<file path="src/rtl/id_ex_stage_pkg.sv">
// Shared MIPS decode definitions: opcode constants, ALU operation encodings and the
// control bundle produced by the main decoder.
package id_ex_stage_pkg;

    localparam logic [5:0] OP_RTYPE = 6'h00;
    localparam logic [5:0] OP_LW    = 6'h23;
    localparam logic [5:0] OP_SW    = 6'h2B;
    localparam logic [5:0] OP_BEQ   = 6'h04;
    localparam logic [5:0] OP_ADDI  = 6'h08;

    localparam logic [1:0] ALUOP_ADD   = 2'b00;
    localparam logic [1:0] ALUOP_SUB   = 2'b01;
    localparam logic [1:0] ALUOP_FUNCT = 2'b10;

    typedef struct packed {
        logic       regwrite;
        logic       memread;
        logic       memwrite;
        logic       branch;
        logic       alusrc;
        logic [1:0] aluop;
        logic       dst_rd;   // destination is rd rather than rt
        logic       uses_rt;  // rt is a true source operand (matters for load-use)
        logic       illegal;
    } ctrl_t;

endpackage

</file>
<file path="src/rtl/id_ex_stage_main_decoder.sv">
// Combinational opcode decoder: maps the 6-bit opcode to raw control signals and
// flags any unsupported opcode as illegal.
module main_decoder
    import id_ex_stage_pkg::*;
(
    input  logic [5:0] op,
    output ctrl_t      ctrl
);

    always_comb begin
        ctrl = '0;
        case (op)
            OP_RTYPE: begin
                ctrl.regwrite = 1'b1;
                ctrl.aluop    = ALUOP_FUNCT;
                ctrl.dst_rd   = 1'b1;
                ctrl.uses_rt  = 1'b1;
            end
            OP_LW: begin
                ctrl.regwrite = 1'b1;
                ctrl.memread  = 1'b1;
                ctrl.alusrc   = 1'b1;
                ctrl.aluop    = ALUOP_ADD;
            end
            OP_SW: begin
                ctrl.memwrite = 1'b1;
                ctrl.alusrc   = 1'b1;
                ctrl.aluop    = ALUOP_ADD;
                ctrl.uses_rt  = 1'b1;
            end
            OP_BEQ: begin
                ctrl.branch  = 1'b1;
                ctrl.aluop   = ALUOP_SUB;
                ctrl.uses_rt = 1'b1;
            end
            OP_ADDI: begin
                ctrl.regwrite = 1'b1;
                ctrl.alusrc   = 1'b1;
                ctrl.aluop    = ALUOP_ADD;
            end
            default: ctrl.illegal = 1'b1;
        endcase
    end

endmodule

</file>
<file path="src/rtl/id_ex_stage.sv">
// MIPS decode stage with same-cycle writeback bypass, load-use hazard detection and
// the ID/EX pipeline register feeding execute.
module id_ex_stage
    import id_ex_stage_pkg::*;
#(
    parameter int unsigned DATA_W = 32,
    parameter int unsigned REG_AW = 5
) (
    input  logic              clk,
    input  logic              rst_n,
    input  logic              if_valid,
    input  logic [31:0]       if_instr,
    input  logic [DATA_W-1:0] if_pc4,
    input  logic              ex_flush,
    output logic [REG_AW-1:0] ra1,
    output logic [REG_AW-1:0] ra2,
    input  logic [DATA_W-1:0] rd1,
    input  logic [DATA_W-1:0] rd2,
    input  logic              wb_regwrite,
    input  logic [REG_AW-1:0] wb_wa,
    input  logic [DATA_W-1:0] wb_wd,
    output logic              stall,
    output logic              ex_valid,
    output logic [DATA_W-1:0] ex_pc4,
    output logic [DATA_W-1:0] ex_a,
    output logic [DATA_W-1:0] ex_b,
    output logic [DATA_W-1:0] ex_imm,
    output logic [REG_AW-1:0] ex_rs,
    output logic [REG_AW-1:0] ex_rt,
    output logic [REG_AW-1:0] ex_dst,
    output logic [5:0]        ex_funct,
    output logic [1:0]        ex_aluop,
    output logic              ex_alusrc,
    output logic              ex_regwrite,
    output logic              ex_memread,
    output logic              ex_memwrite,
    output logic              ex_branch,
    output logic              ex_illegal
);

    logic [5:0]        op;
    logic [REG_AW-1:0] rs, rt, rd, dec_dst;
    logic [DATA_W-1:0] opa, opb, imm_ext;
    ctrl_t             ctrl;
    logic              bubble;

    assign op      = if_instr[31:26];
    assign rs      = if_instr[25:21];
    assign rt      = if_instr[20:16];
    assign rd      = if_instr[15:11];
    assign imm_ext = {{(DATA_W-16){if_instr[15]}}, if_instr[15:0]};
    assign ra1     = rs;
    assign ra2     = rt;

    main_decoder u_main_decoder (
        .op   (op),
        .ctrl (ctrl)
    );

    assign dec_dst = ctrl.dst_rd ? rd : rt;

    // register_file commits on the same edge we sample, so forward the WB value.
    always_comb begin
        opa = rd1;
        opb = rd2;
        if (rs == '0) begin
            opa = '0;
        end else if (wb_regwrite && wb_wa == rs) begin
            opa = wb_wd;
        end
        if (rt == '0) begin
            opb = '0;
        end else if (wb_regwrite && wb_wa == rt) begin
            opb = wb_wd;
        end
    end

    always_comb begin
        stall = 1'b0;
        if (!ex_flush && if_valid && ex_valid && ex_memread && ex_dst != '0) begin
            stall = (ex_dst == rs) || (ctrl.uses_rt && ex_dst == rt);
        end
    end

    assign bubble = ex_flush | stall;

    always_ff @(posedge clk or negedge rst_n) begin
        if (!rst_n) begin
            ex_valid    <= 1'b0;
            ex_aluop    <= '0;
            ex_alusrc   <= 1'b0;
            ex_regwrite <= 1'b0;
            ex_memread  <= 1'b0;
            ex_memwrite <= 1'b0;
            ex_branch   <= 1'b0;
            ex_illegal  <= 1'b0;
        end else if (bubble) begin
            ex_valid    <= 1'b0;
            ex_aluop    <= '0;
            ex_alusrc   <= 1'b0;
            ex_regwrite <= 1'b0;
            ex_memread  <= 1'b0;
            ex_memwrite <= 1'b0;
            ex_branch   <= 1'b0;
            ex_illegal  <= 1'b0;
        end else begin
            ex_valid    <= if_valid;
            ex_aluop    <= if_valid ? ctrl.aluop : '0;
            ex_alusrc   <= if_valid & ctrl.alusrc;
            ex_regwrite <= if_valid & ctrl.regwrite & (dec_dst != '0);
            ex_memread  <= if_valid & ctrl.memread;
            ex_memwrite <= if_valid & ctrl.memwrite;
            ex_branch   <= if_valid & ctrl.branch;
            ex_illegal  <= if_valid & ctrl.illegal;
        end
    end

    // Data fields simply hold across a bubble.
    always_ff @(posedge clk or negedge rst_n) begin
        if (!rst_n) begin
            ex_pc4   <= '0;
            ex_a     <= '0;
            ex_b     <= '0;
            ex_imm   <= '0;
            ex_rs    <= '0;
            ex_rt    <= '0;
            ex_dst   <= '0;
            ex_funct <= '0;
        end else if (!bubble) begin
            ex_pc4   <= if_pc4;
            ex_a     <= opa;
            ex_b     <= opb;
            ex_imm   <= imm_ext;
            ex_rs    <= rs;
            ex_rt    <= rt;
            ex_dst   <= dec_dst;
            ex_funct <= if_instr[5:0];
        end
    end

endmodule
</file>
<file path="config.mk">
export PLATFORM = asap7
export DESIGN_NAME = id_ex_stage
export DESIGN_NICKNAME = d
export VERILOG_FILES = /design/src/rtl/id_ex_stage_pkg.sv /design/src/rtl/id_ex_stage_main_decoder.sv /design/src/rtl/id_ex_stage.sv
export SDC_FILE = /design/constraint.sdc
export NUM_CORES = 1
export LEC_CHECK = 0
export ABC_AREA = 1
export BUFFER_PORTS_ARGS = -buffer_cell BUFx2_ASAP7_75t_R
export CAP_MARGIN = 20
export CORE_UTILIZATION = 53
export CORNER = BC
export DETAILED_ROUTE_END_ITERATION = 6
export MAX_ROUTING_LAYER = M5
export PLACE_DENSITY = 0.83
export REMOVE_ABC_BUFFERS = 1
export SYNTH_ARGS = -nofsm -noshare
export SYNTH_HDL_FRONTEND = slang
export SYNTH_SLANG_ARGS = --single-unit
export TNS_END_PERCENT = 20
</file>
<file path="constraint.sdc">
# times in ps, capacitances in fF
create_clock -name clk -period 276 [get_ports clk]
set_clock_uncertainty 10 [all_clocks]
set_input_delay 27.6 -clock clk [delete_from_list [all_inputs] [get_ports clk]]
set_output_delay 27.6 -clock clk [all_outputs]
set_load 5 [all_outputs]
</file>
<file path="asap7_excerpts/config.mk">
# From asap7/config.mk (excerpt)
# A value set with ?= is a default, which the design's own settings replace.
export DONT_USE_CELLS          = *x1p*_ASAP7* *xp*_ASAP7*
export DONT_USE_CELLS          += SDF* ICG*
export MIN_ROUTING_LAYER       ?= M2
export MIN_CLK_ROUTING_LAYER   ?= M4
export MAX_ROUTING_LAYER       ?= M7
</file>
<file path="asap7_excerpts/tech.lef">
# From asap7/lef/asap7_tech_1x_201209.lef (excerpt)
LAYER M2
  TYPE ROUTING ;
  DIRECTION HORIZONTAL ;
  WIDTH 0.018 ;
  PITCH 0.045 0.036 ;
END M2
LAYER M3
  TYPE ROUTING ;
  DIRECTION VERTICAL ;
  PITCH 0.036 ;
  WIDTH 0.018 ;
END M3
LAYER M4
  TYPE ROUTING ;
  DIRECTION HORIZONTAL ;
  PITCH 0.048 ;
  WIDTH 0.024 ;
END M4
LAYER M5
  TYPE ROUTING ;
  DIRECTION VERTICAL ;
  PITCH 0.048 ;
  WIDTH 0.024 ;
END M5
LAYER M6
  TYPE ROUTING ;
  DIRECTION HORIZONTAL ;
  PITCH 0.064 ;
  WIDTH 0.032 ;
END M6
LAYER M7
  TYPE ROUTING ;
  DIRECTION VERTICAL ;
  PITCH 0.064 ;
  WIDTH 0.032 ;
  TYPE ROUTING ;
  DIRECTION VERTICAL ;
END M7
# From asap7/lef/asap7sc7p5t_28_R_1x_220121a.lef (excerpt)
SITE asap7sc7p5t
  CLASS CORE ;
  SIZE 0.054 BY 0.270 ;
END asap7sc7p5t
</file>
<file path="asap7_excerpts/setRC.tcl">
# From asap7/setRC.tcl (excerpt)
# kohm/um and fF/um, for estimates until the routed wires are extracted.
set_layer_rc -layer M2 -resistance 4.62311E-02 -capacitance 1.84542E-01
set_layer_rc -layer M3 -resistance 3.63251E-02 -capacitance 1.53955E-01
set_layer_rc -layer M4 -resistance 2.03083E-02 -capacitance 1.89434E-01
set_layer_rc -layer M5 -resistance 1.93005E-02 -capacitance 1.71593E-01
set_layer_rc -layer M6 -resistance 1.18619E-02 -capacitance 1.76146E-01
set_layer_rc -layer M7 -resistance 1.25311E-02 -capacitance 1.47030E-01
set_wire_rc -signal -resistance 3.23151E-02 -capacitance 1.73323E-01
set_wire_rc -clock -resistance 5.13971E-02 -capacitance 1.44549E-01
</file>
<file path="asap7_excerpts/cells.lib">
/* An excerpt, not the whole library; the values are those that the flow read. It holds, for a
   selection of cell families, the type with the most instances after synthesis of run 1. Some cells
   of the worst setup path after synthesis of run 1 are included. Delay tables are given for some
   arcs of that path, cut to the rows and columns near its slews and loads. Where several tables fit
   an arc's edges, the slowest sets its delay; tables that set no delay on this path are left out.
   Further tables are examples, with their first few index points only. All files have the units and
   conditions of the first. Everything else is left out. */
/* asap7/lib/NLDM/asap7sc7p5t_AO_RVT_FF_nldm_211120.lib.gz */
library (asap7sc7p5t_AO_RVT_FF_nldm_211120) {
  delay_model : table_lookup;
  capacitive_load_unit (1,ff);
  leakage_power_unit : "1pW";
  time_unit : "1ps";
  voltage_unit : "1V";
  nom_temperature : 0;
  nom_voltage : 0.77;
  operating_conditions (PVT_0P77V_0C) {
    process : 1;
    temperature : 0;
    voltage : 0.77;
  }
  lu_table_template (delay_template_7x7_x1) {
    variable_1 : input_net_transition;
    variable_2 : total_output_net_capacitance;
  }
  cell (AOI21x1_ASAP7_75t_R) {
    area : 0.11664;
    leakage_power () {
      value : 80.7926;
    }
    pin (Y) {
      direction : output;
      function : "(!A1 * !B) + (!A2 * !B)";
      max_capacitance : 23.04;
      timing () {
        related_pin : "A2";
        timing_sense : negative_unate;
        timing_type : combinational;
        cell_rise (delay_template_7x7_x1) {
          index_1 ("10, 20, 40");
          index_2 ("2.88, 5.76, 11.52");
          values ( \
            "14.3608, 21.6687, 36.3202", \
            "16.7629, 24.143, 38.7732", \
            "20.4805, 28.7235, 43.594" \
          );
        }
      }
    }
    pin (A1) {
      direction : input;
      capacitance : 1.23979;
    }
    pin (A2) {
      direction : input;
      capacitance : 1.08977;
    }
    pin (B) {
      direction : input;
      capacitance : 1.24162;
    }
  }
}
/* asap7/lib/NLDM/asap7sc7p5t_INVBUF_RVT_FF_nldm_220122.lib.gz */
library (asap7sc7p5t_INVBUF_RVT_FF_nldm_211120) {
  lu_table_template (delay_template_7x7_x1) {
    variable_1 : input_net_transition;
    variable_2 : total_output_net_capacitance;
  }
  cell (BUFx5_ASAP7_75t_R) {
    area : 0.11664;
    pin (Y) {
      direction : output;
      function : "A";
      max_capacitance : 184.32;
      timing () {
        related_pin : "A";
        timing_sense : positive_unate;
        timing_type : combinational;
        cell_rise (delay_template_7x7_x1) {
          index_1 ("5, 10, 20, 40");
          index_2 ("5.76, 11.52");
          values ( \
            "17.526, 21.1881", \
            "19.0056, 22.6692", \
            "22.0894, 25.7483", \
            "26.9107, 30.5722" \
          );
        }
      }
    }
    pin (A) {
      direction : input;
      capacitance : 0.6936;
    }
  }
  cell (INVx1_ASAP7_75t_R) {
    area : 0.04374;
    leakage_power () {
      value : 32.6162;
    }
    pin (Y) {
      direction : output;
      function : "!A";
      max_capacitance : 46.08;
    }
    pin (A) {
      direction : input;
      capacitance : 0.683716;
    }
  }
}
/* asap7/lib/NLDM/asap7sc7p5t_OA_RVT_FF_nldm_211120.lib.gz */
library (asap7sc7p5t_OA_RVT_FF_nldm_211120) {
  lu_table_template (delay_template_7x7_x1) {
    variable_1 : input_net_transition;
    variable_2 : total_output_net_capacitance;
  }
  cell (OAI21x1_ASAP7_75t_R) {
    area : 0.11664;
    leakage_power () {
      value : 91.5746;
    }
    pin (Y) {
      direction : output;
      function : "(!A1 * !A2) + (!B)";
      max_capacitance : 46.08;
      timing () {
        related_pin : "B";
        timing_sense : negative_unate;
        timing_type : combinational;
        when : "(!A1 * A2)";
        cell_fall (delay_template_7x7_x1) {
          index_1 ("10, 20, 40, 80");
          index_2 ("0.72, 1.44");
          values ( \
            "7.78411, 9.36725", \
            "9.66994, 11.7389", \
            "12.1052, 14.8063", \
            "15.1958, 18.5703" \
          );
        }
      }
    }
    pin (A1) {
      direction : input;
      capacitance : 1.23921;
    }
    pin (A2) {
      direction : input;
      capacitance : 1.07892;
    }
    pin (B) {
      direction : input;
      capacitance : 1.37889;
    }
  }
}
/* asap7/lib/NLDM/asap7sc7p5t_SIMPLE_RVT_FF_nldm_211120.lib.gz */
library (asap7sc7p5t_SIMPLE_RVT_FF_nldm_250407) {
  lu_table_template (delay_template_7x7) {
    variable_1 : input_net_transition;
    variable_2 : total_output_net_capacitance;
  }
  power_lut_template (power_template_7x7) {
    variable_1 : input_transition_time;
    variable_2 : total_output_net_capacitance;
  }
  cell (NAND2x1_ASAP7_75t_R) {
    area : 0.08748;
    cell_leakage_power : 73.0228;
    leakage_power () {
      value : 73.0228;
    }
    pin (Y) {
      direction : output;
      function : "(!A) + (!B)";
      max_capacitance : 46.08;
      internal_power () {
        related_pin : "B";
        rise_power (power_template_7x7) {
          index_1 ("5, 10");
          index_2 ("0.72, 1.44, 2.88");
          values ( \
            "0.258992, 0.283162, 0.305277", \
            "0.236216, 0.257186, 0.281577" \
          );
        }
      }
    }
    pin (A) {
      direction : input;
      capacitance : 1.07898;
    }
    pin (B) {
      direction : input;
      capacitance : 1.08055;
    }
  }
  cell (NAND3x1_ASAP7_75t_R) {
    area : 0.16038;
    pin (Y) {
      direction : output;
      function : "(!A) + (!B) + (!C)";
      max_capacitance : 46.08;
      timing () {
        related_pin : "A";
        timing_sense : negative_unate;
        timing_type : combinational;
        cell_rise (delay_template_7x7) {
          index_1 ("10, 20");
          index_2 ("1.44, 2.88");
          values ( \
            "10.8343, 14.9172", \
            "13.8669, 18.2093" \
          );
        }
      }
    }
    pin (A) {
      direction : input;
      capacitance : 1.42068;
    }
    pin (B) {
      direction : input;
      capacitance : 1.38196;
    }
    pin (C) {
      direction : input;
      capacitance : 1.33341;
    }
  }
  cell (NOR2x1_ASAP7_75t_R) {
    area : 0.08748;
    pin (Y) {
      direction : output;
      function : "(!A * !B)";
      max_capacitance : 46.08;
      timing () {
        related_pin : "A";
        timing_sense : negative_unate;
        timing_type : combinational;
        cell_fall (delay_template_7x7) {
          index_1 ("5, 10, 20");
          index_2 ("0.72, 1.44, 2.88");
          values ( \
            "6.96654, 8.75091, 12.1944", \
            "8.47459, 10.2766, 13.7406", \
            "10.7685, 13.0528, 16.8839" \
          );
        }
      }
    }
    pin (A) {
      direction : input;
      capacitance : 1.08944;
    }
    pin (B) {
      direction : input;
      capacitance : 1.10419;
    }
  }
  cell (XNOR2x2_ASAP7_75t_R) {
    area : 0.16038;
    pin (Y) {
      direction : output;
      function : "(A * B) + (!A * !B)";
      max_capacitance : 92.16;
      timing () {
        related_pin : "A";
        timing_sense : non_unate;
        timing_type : combinational;
        cell_rise (delay_template_7x7) {
          index_1 ("10, 20, 40");
          index_2 ("1.44, 2.88");
          values ( \
            "21.8907, 24.1635", \
            "23.9129, 26.1828", \
            "26.8231, 29.0927" \
          );
        }
      }
    }
    pin (A) {
      direction : input;
      capacitance : 1.08224;
    }
    pin (B) {
      direction : input;
      capacitance : 1.01434;
    }
  }
}
/* asap7/lib/NLDM/asap7sc7p5t_SEQ_RVT_FF_nldm_220123.lib */
library (asap7sc7p5t_SEQ_RVT_FF_nldm_220123) {
  lu_table_template (delay_template_7x7) {
    variable_1 : input_net_transition;
    variable_2 : total_output_net_capacitance;
  }
  power_lut_template (passive_power_template_7x1) {
    variable_1 : input_transition_time;
  }
  cell (DFFASRHQNx1_ASAP7_75t_R) {
    area : 0.37908;
    leakage_power () {
      value : 190.671;
    }
    pin (QN) {
      direction : output;
      function : "IQN";
      max_capacitance : 46.08;
      timing () {
        related_pin : "CLK";
        timing_sense : non_unate;
        timing_type : rising_edge;
        cell_fall (delay_template_7x7) {
          index_1 ("5, 10, 20");
          index_2 ("1.44, 2.88, 5.76");
          values ( \
            "40.4407, 46.7566, 56.3899", \
            "41.9779, 48.2945, 57.9249", \
            "44.7739, 51.0991, 60.73" \
          );
        }
      }
    }
    pin (CLK) {
      direction : input;
      capacitance : 0.503152;
      internal_power () {
        when : "(!D * !RESETN * !SETN * !QN)";
        rise_power (passive_power_template_7x1) {
          index_1 ("5, 10");
          values ( \
            "0.3345, 0.32966" \
          );
        }
      }
    }
    pin (D) {
      direction : input;
      capacitance : 0.623429;
    }
    pin (RESETN) {
      direction : input;
      capacitance : 0.802909;
    }
    pin (SETN) {
      direction : input;
      capacitance : 1.16446;
    }
    ff (IQN,IQNN) {
      clear : "!SETN";
      clocked_on : "CLK";
      next_state : "!D";
      preset : "!RESETN";
    }
  }
}
</file>
# Word-level counts from Yosys, hierarchy flattened
# Cells that the tools add are included.
# totals
reg_bits	142
# classes
n_eq_ne	8
n_mux	24
bitwise	8
reduce_logical	18
# ops
cell	count
32-bit 2-to-1 mux	4
5-bit equality test	4
1-bit 2-to-1 mux	16
6-bit equality test, second input constant	2
5-bit zero test	2
5-bit nonzero test	2
3-bit OR reduction	3
1-bit bitwise AND	7
1-bit logical AND	7
6-bit by 3-bit equality test with 1-bit output, second input constant	1
6-bit by 4-bit equality test with 1-bit output, second input constant	1
6-bit zero test	1
5-bit 2-to-1 mux	1
5-bit OR reduction	1
2-bit 2-to-1 mux	2
2-bit case mux with 2 select lines	1
1-bit zero test	1
1-bit logical OR	1
1-bit bitwise OR	1

# Logic depth before layout (Yosys ltp)
# Gate-level depths: netlist of run 1.
# logic_depth
depth_word	8
depth_mapped	11
ltp_nobuf	9

# By module
# A second synthesis of run 1 with hierarchy kept.
# unflattened
cells_unflattened	991
area_unflattened_um2	129.806
# by_module_without_submodules
module	n_inst	cells_per_inst	area_each_um2	seq_area_each_um2
id_ex_stage	1	966	127.298	51.555
main_decoder	1	25	2.508	0.000

# Worst setup path after synthesis of run 1
# Ideal clock, no wire load.
# synth_timing
kind	register to register
from	register ex_dst[4]
to	register ex_b[10]
setup_ps	15.1
arrival_ps	190.1
path_slack_ps	60.8
stages_incl_launch_ff	10
period_less_slack_ps	215.2
cell_sequence	DFFASRHQNx1 XNOR2x2 NOR2x1 NAND3x1 OAI21x1 AOI21x1 BUFx6f BUFx5 NAND2x1 NAND2x1
# synth_between
elab_chain_len	5
# synth_rtl
element	line	rtl
start: declaration	id_ex_stage.sv:30	output logic [REG_AW-1:0] ex_dst,
start signal: assignment	id_ex_stage.sv:136	ex_dst <= dec_dst;
5-bit equality test	id_ex_stage.sv:81	stall = (ex_dst == rs) || (ctrl.uses_rt && ex_dst == rt);
1-bit logical AND	id_ex_stage.sv:81	
1-bit logical OR	id_ex_stage.sv:81	
1-bit 2-to-1 mux (*)	id_ex_stage.sv:80	if (!ex_flush && if_valid && ex_valid && ex_memread && ex_dst != '0) begin
1-bit bitwise OR (*)	id_ex_stage.sv:85	assign bubble = ex_flush | stall;
end signal: assignment	id_ex_stage.sv:132	ex_b <= opb;
end: declaration	id_ex_stage.sv:26	output logic [DATA_W-1:0] ex_b,
# Mark *: on every way between the ends. The rest lies on a longest branch, timed or not.
# A chain may end at the register's enable or synchronous reset.

# Final worst setup path of run 1
# layout_timing
from	register ex_dst[1]
to	register ex_pc4[8]
# layout_between
elab_chain_len	5
# layout_rtl
element	line	rtl
5-bit equality test	id_ex_stage.sv:81	
1-bit logical AND	id_ex_stage.sv:81	
1-bit logical OR	id_ex_stage.sv:81	
1-bit 2-to-1 mux (*)	id_ex_stage.sv:80	
1-bit bitwise OR (*)	id_ex_stage.sv:85	
end signal: assignment	id_ex_stage.sv:130	ex_pc4 <= if_pc4;
end: declaration	id_ex_stage.sv:24	output logic [DATA_W-1:0] ex_pc4,
# Marks and branches as above.

# Use of the excerpt's cells after synthesis of run 1
# synth_cells_by_type
lib_cell	count	total_area_um2
NAND2x1	332	29.043
INVx1	188	8.223
OAI21x1	136	15.863
DFFASRHQNx1	135	51.176
AOI21x1	68	7.932
XNOR2x2	18	2.887
NOR2x1	16	1.400
NAND3x1	9	1.443
BUFx5	1	0.117
types not in the excerpt (17)	186	16.388
total	1089	134.471

# Worst setup path after synthesis of run 1, arc by arc
# Ideal clock, no wire load.
# synth_path_start
kind	register to register
launch_clock_arrival_ps	0.0
# synth_arcs
lib_cell	arc	edges	in_slew_ps	load_cap_fF	arc_delay_ps	t_out_ps
DFFASRHQNx1	CLK -> QN	rise -> fall	0.0	4.40	50.3	50.3
XNOR2x2	A -> Y	fall -> rise	34.0	1.05	25.3	75.6
NOR2x1	A -> Y	rise -> fall	8.2	1.42	9.7	85.3
NAND3x1	A -> Y	fall -> rise	11.7	2.60	14.7	100.0
OAI21x1	B -> Y	rise -> fall	25.5	1.09	11.5	111.5
AOI21x1	A2 -> Y	fall -> rise	13.7	3.64	17.2	128.7
BUFx6f	A -> Y	rise -> rise	26.8	11.95	21.3	150.1
BUFx5	A -> Y	rise -> rise	15.8	10.79	24.0	174.0
NAND2x1	B -> Y	rise -> fall	17.8	1.08	8.4	182.4
NAND2x1	B -> Y	fall -> rise	10.7	0.62	7.7	190.1
# synth_capture
arrival_ps	190.1
required_ps	250.9
path_slack_ps	60.8

==> results.tsv, run 1 <==
metric	value	unit
status	finished clean	
Routed Wire Length	4.16	mm
Syn-to-layout area delta	47.0	%
fin area	198	sq um
largest net degree at the start of global routing	67	
GRT overflow	0	
Worst EP required	312	ps
kind of critical path	flop to flop	
Routed WL per cell	2.05	microns
Die Ht	17.9	microns
max incr delay on CP	46	ps
CTS H-tree depth	4	
Worst Path Buf+Inv	5	
Worst Max-Slew Pin Slew	188	ps
Critical Path AT	311	ps
cell chain of the critical path	BUFx3, BUFx3, XNOR2x2, NOR2x1, NAND3x1, OAI21x1, AOI21x1, BUFx6f, BUFx4f, NAND2x1, BUFx2, NAND2x1	
worst hold path class	input pin to flop	
Inserted Diodes	0	
clk sinks	135	
GPL Wtd Cong	0.599	
most common cell in the netlist	NAND2x1	
critical path endpoint category	flop	
Slew headroom	41.3	%
pwr dens	11600	mW/mm^2
Post-Syn Area	134	sq um
post-route DRC violation count	0	
setup violators final	0	
# rows	58	
fraction of layout cells with a size suffix above 1	43.0	%
Final #Nets	2072	
Vias/cell	6.37	
HPWL Detailed	2.52	mm
clk slew on worst S/H paths	14	ps
clock insertion delay at the later pin of the skew report	62	ps
post-layout util	79.5	%
synthesized area per cell	0.123	sq um
post-route ant nets	0	
vias post-DR	12900	
PortBufs	338	
setup TNS	0	ps
Core ar.	249	sq um
most area-consuming cells after synthesis	DFFASRHQNx1 38%, NAND2x1 22%, OAI21x1 12%	
number of stages on the worst setup path	12	
Max-cap violations	0	
min cycle time layout	274	ps
Initial DRT Pass Iterations	4	
Leak Pwr	106	nW
length of routed wiring on M2	1.15	mm
DR WL M4	596	microns
crit-path max FO	17	
Post-Synthesis Cells	1089	
TritonCTS clock tree	done	
number of synthesized register bits	135	
first-pass GRT wire length	6.30	mm
Crit-path slowest cell	DFFASRHQNx1	
yosys warns	1	
initial core utilization	54.1	%
dpl cell area	164	sq um
Hold Path Cell Cnt	5	
Fill cells	975	
R2R Setup Slk	2	ps
Seq/Total Area, Yosys	38.1	%
Synth top cells by count	332 x NAND2x1, 188 x INVx1, 136 x OAI21x1	
delay-heaviest family, CP	buffers and inverters	
Startpoint Class	flop	
Top Ports	339	
VDD IR max	5.21	mV
worst reg2reg path depth	12	
wire length on M3	2.20	mm
final hold vios	0	
Synth area leader	DFFASRHQNx1	
top_reg_cell synth	DFFASRHQNx1	
GRT Total Usage	19.8	%
number of global-route vias before repair	12300	
Clock Tree Buf Depth	2	
Synth top area share	38.1	%
TritonCTS Buffers	17	
Pwr Total	2.29	mW
Netlist cell types	26	
Async S/R FF share, synth	100	%
Final Max Tran Viols	0	
DIE WIDTH	17.9	microns
Die Area	321	sq um
Detailed Route Iter0 Violations	201	
Clk Tree Root Cell	BUFx4	
Achievable Freq	3.64	GHz
Final Cycle Share	99.4	%
==> area by class of cell <==
type                       instances  area, sq um  share of cell area [%]
inverter                         188         8.22                    4.16
tap                              116         3.38                    1.71
clock inverter                    11         1.27                   0.642
sequential                       135         51.2                    25.9
clock buffer                      21         3.92                    1.98
multi-input combinational        663         66.5                    33.6
timing repair buffer             762         57.3                    29.0
tie                              135         5.90                    2.99
==> worst paths after layout <==
path                                       start                    end
max in group asynchronous                  rst_n   ex_b[10]$_DFFE_PN0N_
setup / recovery           ex_dst[1]$_DFFE_PN0N_  ex_pc4[8]$_DFFE_PN0N_
hold / removal                      if_instr[31]  ex_memwrite$_DFF_PN0_
min in group asynchronous                  rst_n   ex_a[28]$_DFFE_PN0N_
setup reg to reg           ex_dst[1]$_DFFE_PN0N_  ex_pc4[8]$_DFFE_PN0N_
hold reg to reg             ex_b[16]$_DFFE_PN0N_   ex_b[16]$_DFFE_PN0N_
==> registers in the layout (all words and copies together), names as in the netlist <==
| signal | flops |
|---|---|
| ex_a | 32 |
| ex_b | 32 |
| ex_pc4 | 32 |
| ex_imm | 16 |
| ex_dst | 5 |
| ex_rs | 5 |
| ex_rt | 5 |
| ex_aluop | 2 |
| ex_alusrc | 1 |
| ex_illegal | 1 |
| ex_memread | 1 |
| ex_memwrite | 1 |
| ex_regwrite | 1 |
| ex_valid | 1 |
==> placed cells by master (no fill, tap or decap) <==
cell type | synthesis | final
AND2x2 | 3 | 3
INVx5 | 0 | 6
OR4x1 | 2 | 2
BUFx6f | 7 | 11
BUFx3 | 23 | 36
DFFASRHQNx1 | 135 | 135
NOR2x1 | 16 | 16
NAND3x1 | 9 | 9
OR2x2 | 2 | 2
INVx4 | 0 | 3
XOR2x2 | 4 | 4
INVx3 | 0 | 1
BUFx8 | 0 | 1
BUFx24 | 0 | 1
AOI21x1 | 68 | 68
TIEHIx1 | 1 | 135
BUFx2 | 65 | 714
BUFx12 | 0 | 1
NOR3x1 | 1 | 1
CKINVDCx5p33 | 0 | 1
AND3x1 | 3 | 3
INVx1 | 188 | 188
NOR2x2 | 1 | 1
NAND2x2 | 1 | 1
AND5x1 | 1 | 1
BUFx10 | 0 | 16
OR3x1 | 64 | 64
BUFx4 | 1 | 2
NAND2x1 | 332 | 332
AO21x1 | 2 | 2
OAI21x1 | 136 | 136
XNOR2x2 | 18 | 18
BUFx4f | 5 | 1
==> metrics by stage <==
step | hold WS, ps | cells | setup slack [ps]
6_report | 1.41 | 2031 | 1.52
5_1_grt | 0.601 | 2031 | -0.191
3_3_place_gp | 32.2 | 1612 | 39.4
3_5_place_dp | 32.5 | 1612 | 34.6
4_1_cts | -13.2 | 1983 | 7.10
2_1_floorplan | 0.697 | 1121 | -310
==> routing by layer <==
metal | part of all wire, % | global-route usage [%] | vias to the layer above
M7 | 0 | - | -
M6 | 0 | - | 0
M5 | 5.1 | 4.84 | 0
M4 | 14 | 4.02 | 232
M3 | 53 | 33.7 | 1203
M2 | 28 | 31.5 | 6744
M1 | - | - | 4768
==> cells by family (layout without fill, tap and decap cells) <==
family / Yosys count / after routing / synth area share, %
xor+xnor: 22 / 22 / 2.62
simple gates: 435 / 435 / 29.0
flops: 135 / 135 / 38.1
buf+inv: 290 / 982 / 12.5
other cells: 1 / 135 / 0.0325
compound gates: 206 / 206 / 17.8
==> worst register-to-register path, delay by kind of cell (launching register included) <==
kind | cells | stage delay (ps)
AOI/OAI and AO/OA | 2 | 28
xor gates and xnor gates | 1 | 21
buffers and inverters | 5 | 112
DFF | 1 | 46
and+or+nand+nor | 4 | 43
==> repair_timing <==
item | 4_1_cts | 5_1_grt
endpoints found under the hold margin | 184 | 24
setup buffers | 8 | 3
hold buffers | 331 | 45
gates resized for setup | 0 | 1
endpoints found under the setup margin | 1 | 11
pin swaps | 0 | 2
cloned | 0 | 0
==> power by group <==
part           internal (mW)  total (mW)  switching (mW)
Clock                  0.419       0.761           0.342
Sequential             0.647       0.671          0.0240
Combinational          0.343       0.856           0.512
Power figures use the tool's default switching activity.
==> run 2: changes to the inputs <==
--- a/config.mk
+++ b/config.mk
@@ -11,6 +11,7 @@
 export CORE_UTILIZATION = 53
 export CORNER = BC
 export DETAILED_ROUTE_END_ITERATION = 6
+export GPL_TIMING_DRIVEN = 0
 export MAX_ROUTING_LAYER = M5
 export PLACE_DENSITY = 0.83
 export REMOVE_ABC_BUFFERS = 1
==> run 2 against run 1 <==
The run now ends with setup timing unresolved. Die area unchanged. First-iteration DRC count decreased by 3.5%. Power increased by 0.12%. Register-to-register slack got worse by 13 ps. Worst setup slack got worse by 14 ps. Cell count decreased by 1.2%. Non-clock buffer count decreased by 23. Count of clock-buffer cells in the layout decreased by 2. Largest cell class unchanged. Sequential share of layout area decreased by 0.39 points. Sequential power about the same. Global-route usage decreased by 0.16 points.
==> results.tsv, run 2 (synthesis gave the netlist of run 1 again) <==
metric	value	unit	change
status	finished with violations		
violated checks	setup timing		
Leak Pwr	111	nW	+5.1%
Vias/cell	6.53		+2.4%
# rows	58		unchanged
max incr delay on CP	53	ps	+8 ps
most common cell after layout, fill and taps aside	BUFx2		
Final Max Tran Viols	0		unchanged
Initial DRT Pass Iterations	4		unchanged
initial core utilization	54.1	%	unchanged
Core ar.	249	sq um	unchanged
kind of critical path	flop to output pin		
Final #Nets	2049		-1.1%
clk sinks	135		unchanged
post-route ant nets	0		unchanged
first-pass GRT wire length	6.23	mm	-1.0%
largest net degree at the start of global routing	56		-16%
Slew headroom	55.6	%	+14 points
TritonCTS Buffers	17		unchanged
commonest cells after routing, fill and taps aside	687 x BUFx2, 330 x NAND2x1, 188 x INVx1		
Worst EP required	238	ps	-74 ps
RSZ-0062 raised after global routing	true		
crit-path max FO	4		-13
Pwr Total	2.29	mW	+0.12%
Final Cycle Share	105	%	+5.1 points
Syn-to-layout area delta	49.2	%	
Worst Max-Slew Pin Slew	142	ps	-45.7 ps
Clk Tree Root Cell	BUFx4		
Startpoint Class	flop		
GPL Wtd Cong	0.595		-0.55%
PortBufs	338		unchanged
Most common cell on crit path	NOR2x1		
worst hold path class	input pin to flop		
pwr dens	11400	mW/mm^2	-1.4%
min cycle time layout	289	ps	+14.2 ps
VDD IR max	6.17	mV	+18%
GRT Total Usage	19.7	%	-0.16 points
Die Area	321	sq um	unchanged
Max-cap violations	0		unchanged
final hold vios	0		unchanged
vias post-DR	13100		+1.2%
clk slew on worst S/H paths	14	ps	about the same
Routed Wire Length	4.25	mm	+2.2%
number of global-route vias before repair	12300		-0.27%
Final WS setup	-12.6	ps	-14.2 ps
DIE WIDTH	17.9	microns	unchanged
critical path endpoint category	output pin		
TritonCTS clock tree	done		
GRT overflow	0		unchanged
setup violators final	28		+28
cell chain of the critical path	XNOR2x2, NOR2x1, INVx1, NOR2x1, NAND2x1, AOI21x1, BUFx12, BUFx16f, BUFx12f		
delay-heaviest family, CP	buffers and inverters		
Worst Path Buf+Inv	4		-1
post-layout util	80.7	%	+1.2 points
length of routed wiring on M2	1.20	mm	+4.7%
DR WL M4	572	microns	-4.0%
Clock Tree Buf Depth	2		unchanged
Top Ports	339		unchanged
Die Ht	17.9	microns	unchanged
Detailed Route Iter0 Violations	194		-3.5%
Critical Path AT	251	ps	-60 ps
clock insertion delay at the later pin of the skew report	63	ps	about the same
largest registers	ex_a: 32 flops, ex_b: 32 flops, ex_pc4: 32 flops		
fraction of layout cells with a size suffix above 1	42.6	%	-0.41 points
Routed WL per cell	2.12	microns	+3.4%
post-route DRC violation count	0		unchanged
Inserted Diodes	0		unchanged
Achievable Freq	3.46	GHz	-4.9%
Crit-path slowest cell	DFFASRHQNx1		
Final Hold Slack	1.50	ps	+0.0932 ps
wire length on M3	2.24	mm	+1.9%
CTS H-tree depth	4		unchanged
HPWL Detailed	2.49	mm	-1.1%
## run 2: cell count changes in the layout (fill, tap and decap cells not counted), moves of 6 or more
cell	before	now
BUFx12f	0	11
BUFx16f	0	8
BUFx2	714	687
BUFx3	36	18
BUFx6f	11	5
## run 2: area by class of cell
class | count | area, sq um
Clock inverter | 12 | 1.33
Tap cell | 116 | 3.38
Tie cell | 135 | 5.90
Multi-Input combinational cell | 663 | 67.1
Clock buffer | 19 | 3.78
Fill cell | 926 | 47.9
Timing Repair Buffer | 739 | 59.8
Sequential cell | 135 | 51.2
Inverter | 188 | 8.22
## run 2: per-layer routing
layer | vias up | part of all wire, % | GRT usage [%]
M7 | - | 0 | -
M6 | 0 | 0 | -
M5 | 0 | 5.5 | 5.23
M4 | 230 | 13 | 3.81
M3 | 1276 | 53 | 33.3
M2 | 6881 | 28 | 31.2
M1 | 4717 | - | -
## run 2: path summary, 6_finish.rpt
kind / slack, ps / cells past startpoint / startpoint / end
hold reg to reg: 35 / 3 / ex_pc4[18]$_DFFE_PN0N_ / ex_pc4[18]$_DFFE_PN0N_
max in group asynchronous: 204 / 5 / rst_n / ex_a[18]$_DFFE_PN0N_
setup reg to reg: -11 / 11 / ex_dst[3]$_DFFE_PN0N_ / ex_imm[5]$_DFFE_PN0N_
min in group asynchronous: 2 / 5 / rst_n / ex_imm[0]$_DFFE_PN0N_
setup / recovery: -13 / 9 / ex_dst[0]$_DFFE_PN0N_ / stall
hold / removal: 2 / 3 / ex_flush / ex_b[24]$_DFFE_PN0N_
## run 2: worst reg2reg max path, stage delays in order (launching register included)
cell,delay [ps]
DFFASRHQNx1,53
XNOR2x2,32
NOR2x1,10
INVx1,8
NOR2x1,9
NAND2x1,9
AOI21x1,17
BUFx3,18
BUFx6f,17
BUFx16f,22
OAI21x1,51
NAND2x1,15
## run 2: repair_timing
action,4_1_cts,5_1_grt
gates resized for setup,11,17
endpoints found under the hold margin,163,45
endpoints found under the setup margin,100,102
pin swaps,4,9
cloned,0,1
setup buffers,9,6
hold buffers,329,28
## run 2: power by group
group	leakage [nW]	total [mW]	internal, mW	switching [mW]
Clock	4.44	0.756	0.411	0.344
Combinational	91.4	0.862	0.347	0.515
Sequential	15.5	0.673	0.647	0.0260
Total	111	2.29	1.40	0.885
## run 2: metrics by stage
stage | setup slack [ps] | std cells | TNS (ps) | cell area (sq um)
3_3_place_gp | -1153 | 1575 | -142089 | 160
6_report | -12.6 | 2007 | -170 | 201
3_5_place_dp | -135 | 1606 | -10911 | 167
2_1_floorplan | -310 | 1121 | -37981 | 132
5_1_grt | -20.1 | 2007 | -178 | 201
4_1_cts | -9.62 | 1971 | -9.62 | 196
==> run 3: changes to the inputs <==
--- a/config.mk
+++ b/config.mk
@@ -5,7 +5,6 @@
 export SDC_FILE = /design/constraint.sdc
 export NUM_CORES = 1
 export LEC_CHECK = 0
-export ABC_AREA = 1
 export BUFFER_PORTS_ARGS = -buffer_cell BUFx2_ASAP7_75t_R
 export CAP_MARGIN = 20
 export CORE_UTILIZATION = 53
@@ -14,7 +13,6 @@
 export GPL_TIMING_DRIVEN = 0
 export MAX_ROUTING_LAYER = M5
 export PLACE_DENSITY = 0.83
-export REMOVE_ABC_BUFFERS = 1
 export SYNTH_ARGS = -nofsm -noshare
 export SYNTH_HDL_FRONTEND = slang
 export SYNTH_SLANG_ARGS = --single-unit
==> run 3 against run 2 <==
The flow still finishes with violations (setup timing). Non-clock buffer count grew 39. Power rose by 4.6%. Flip-flop and latch count is the same. Fmax grew 1.4%. First-iteration DRC count up 6.2%. Die area increased by 1.8%.
==> results.tsv, run 3 <==
metric	value	unit	change
Routed WL per cell	2.43	microns	+15%
Achievable Freq	3.51	GHz	+1.4%
fraction of the mapped netlist area in simple logic gates	12.6	%	-16 points
XOR/XNOR Fraction of Synth Area	2.57	%	-0.052 points
largest net degree at the start of global routing	53		-5.4%
first-pass GRT wire length	6.81	mm	+9.2%
critical path endpoint category	output pin		
HPWL Detailed	2.99	mm	+20%
Seq/Total Area, Yosys	37.3	%	-0.75 points
Worst Max-Slew Pin Slew	115	ps	-27.6 ps
TritonCTS Buffers	17		unchanged
crit-path max FO	3		-1
GPL Wtd Cong	0.642		+7.9%
Post-Syn Area	137	sq um	+2.0%
fraction of layout cells with a size suffix above 1	68.1	%	+26 points
Final #Nets	1907		-6.9%
Critical Path AT	247	ps	-4 ps
Compound-Gate Fraction of Synth Area	34.2	%	+16 points
Clock Tree Buf Depth	2		unchanged
Adder-Cell Fraction of Synth Area	0	%	unchanged
most area-consuming cells after synthesis	DFFASRHQNx1 37%, OA21x2 12%, AO31x2 11%		
Slew headroom	64.2	%	+8.6 points
# rows	59		+1.7%
worst hold path class	input pin to flop		
largest family of logic cells by synthesized area	compound AO/OA/AOI/OAI gates		
Startpoint Class	flop		
initial core utilization	53.7	%	-0.39 points
yosys warns	1		unchanged
Async S/R FF share, synth	100	%	unchanged
post-route ant nets	0		unchanged
vias post-DR	13300		+1.3%
GRT overflow	0		unchanged
violated checks	setup timing		
Netlist cell types	34		+31%
Top Ports	339		unchanged
number of synthesized register bits	135		unchanged
Final Max Tran Viols	0		unchanged
clk slew on worst S/H paths	14	ps	about the same
Synth top area share	37.3	%	-0.75 points
Clk Tree Root Cell	BUFx4		
TritonCTS clock tree	done		
clock insertion delay at the later pin of the skew report	63	ps	about the same
number of global-route vias before repair	12800		+4.0%
kind of critical path	flop to output pin		
Initial DRT Pass Iterations	4		unchanged
most common cell in the netlist	OA21x2		
Detailed Route Iter0 Violations	206		+6.2%
length of routed wiring on M2	1.34	mm	+11%
post-route DRC violation count	0		unchanged
setup violators final	1		-96%
RSZ-0062 raised after global routing	true		
GRT Total Usage	21.6	%	+1.9 points
top_reg_cell synth	DFFASRHQNx1		
DIE WIDTH	18.1	microns	+0.89%
Final WS setup	-8.54	ps	+4.11 ps
Synth area leader	DFFASRHQNx1		
commonest cells after routing, fill and taps aside	722 x BUFx2, 163 x OA21x2, 144 x INVx1		
synthesized area per cell	0.146	sq um	+18%
final hold vios	0		unchanged
Pwr Total	2.40	mW	+4.6%
PortBufs	334		-1.2%
pre-CTS WS	16.4	ps	+151 ps
Syn-to-layout area delta	46.6	%	
Synth top cells by count	163 x OA21x2, 144 x INVx1, 135 x DFFASRHQNx1		
wire length on M3	2.26	mm	+0.98%
min cycle time layout	285	ps	-4.11 ps
Final Cycle Share	103	%	-1.5 points
VDD IR max	5.14	mV	-17%
Post-Synthesis Cells	939		-14%
largest registers	ex_a: 32 flops, ex_b: 32 flops, ex_pc4: 32 flops		
Die Ht	18.1	microns	+0.89%
status	finished with violations		
Core ar.	255	sq um	+2.8%
Die Area	327	sq um	+1.8%
DR WL M4	725	microns	+27%
post-layout util	78.7	%	-2.0 points
Leak Pwr	105	nW	-5.6%
clk sinks	135		unchanged
Routed Wire Length	4.54	mm	+6.8%
Inserted Diodes	0		unchanged
most common cell after layout, fill and taps aside	BUFx2		
Max-cap violations	0		unchanged
Vias/cell	7.11		+8.9%
pwr dens	11900	mW/mm^2	+4.4%
CTS H-tree depth	4		unchanged
Worst EP required	238	ps	about the same
setup TNS	-8.54	ps	+161 ps
[run 3: cell count changes after synthesis, moves of 59 or more]
| cell | delta |
|---|---|
| NAND2x1 | -330 |
| OA21x2 | +163 |
| OAI21x1 | -129 |
| AO31x2 | +64 |
| AOI21x1 | -61 |
| OR3x1 | -59 |
[run 3: metal layers]
metal / up-vias / GRT usage, % / share of wire (%)
M5: 0 / 4.96 / 4.6
M3: 1348 / 35.2 / 50
M7: - / - / 0
M6: 0 / - / 0
M2: 6994 / 34.1 / 30
M4: 202 / 6.85 / 16
M1: 4732 / - / -
[run 3: stage by stage]
stage	hold WS (ps)	instances	area, sq um
6_report	3.55	1868	201
5_1_grt	0.293	1868	201
4_1_cts	0.0746	1861	201
3_5_place_dp	29.4	1527	171
3_3_place_gp	29.4	1525	171
2_1_floorplan	0.697	1073	143
[run 3: cell type report]
| cell class | count | area [sq um] |
|---|---|---|
| well taps | 118 | 3.44 |
| tie cells | 135 | 5.90 |
| inverters | 144 | 6.30 |
| repair buffers | 645 | 47.7 |
| clock inverters | 15 | 3.60 |
| fillers | 1043 | 54.4 |
| multi-input cells | 526 | 67.7 |
| flip-flops and latches | 135 | 51.2 |
| clock buffers | 17 | 3.37 |
| plain buffers | 133 | 11.9 |
[run 3: path summary, 6_finish.rpt]
kind / cells after the start / end / slack [ps] / start
max reg2reg: 9 / ex_pc4[29]$_DFFE_PN0N_ / 1 / ex_dst[0]$_DFFE_PN0N_
max in group asynchronous: 7 / ex_b[30]$_DFFE_PN0N_ / 182 / rst_n
min reg2reg: 1 / ex_pc4[2]$_DFFE_PN0N_ / 31 / ex_pc4[2]$_DFFE_PN0N_
min in group asynchronous: 6 / ex_pc4[23]$_DFFE_PN0N_ / 9 / rst_n
max: 6 / stall / -9 / ex_dst[0]$_DFFE_PN0N_
min: 5 / ex_pc4[18]$_DFFE_PN0N_ / 4 / if_pc4[18]
[run 3: critical path, stage by stage (launching register included)]
cell         delay, ps
DFFASRHQNx1         51
XNOR2x2             28
OR4x1               29
OA33x2              28
OR3x1               21
INVx1                7
BUFx3               17
[run 3: cell families after synthesis]
kind of cell           Yosys count
AND/OR/NAND/NOR                167
flip-flops                     135
XOR/XNOR                        22
buffers and inverters          277
other                            1
AO/OA/AOI/OAI                  337
[run 3: report_power, final]
part / switching [mW] / internal, mW / leakage (nW)
clock network: 0.406 / 0.394 / 4.69
registers: 0.0254 / 0.672 / 15.9
logic: 0.476 / 0.422 / 84.5
[run 3: what timing repair did]
| item | 4_1_cts | 5_1_grt |
|---|---|---|
| endpoints found under the setup margin | 1 | 24 |
| hold endpoints to repair | 169 | 6 |
| pin swaps | 4 | 3 |
| gates resized for setup | 1 | 0 |
| hold buffers | 295 | 6 |
| setup buffers | 7 | 1 |
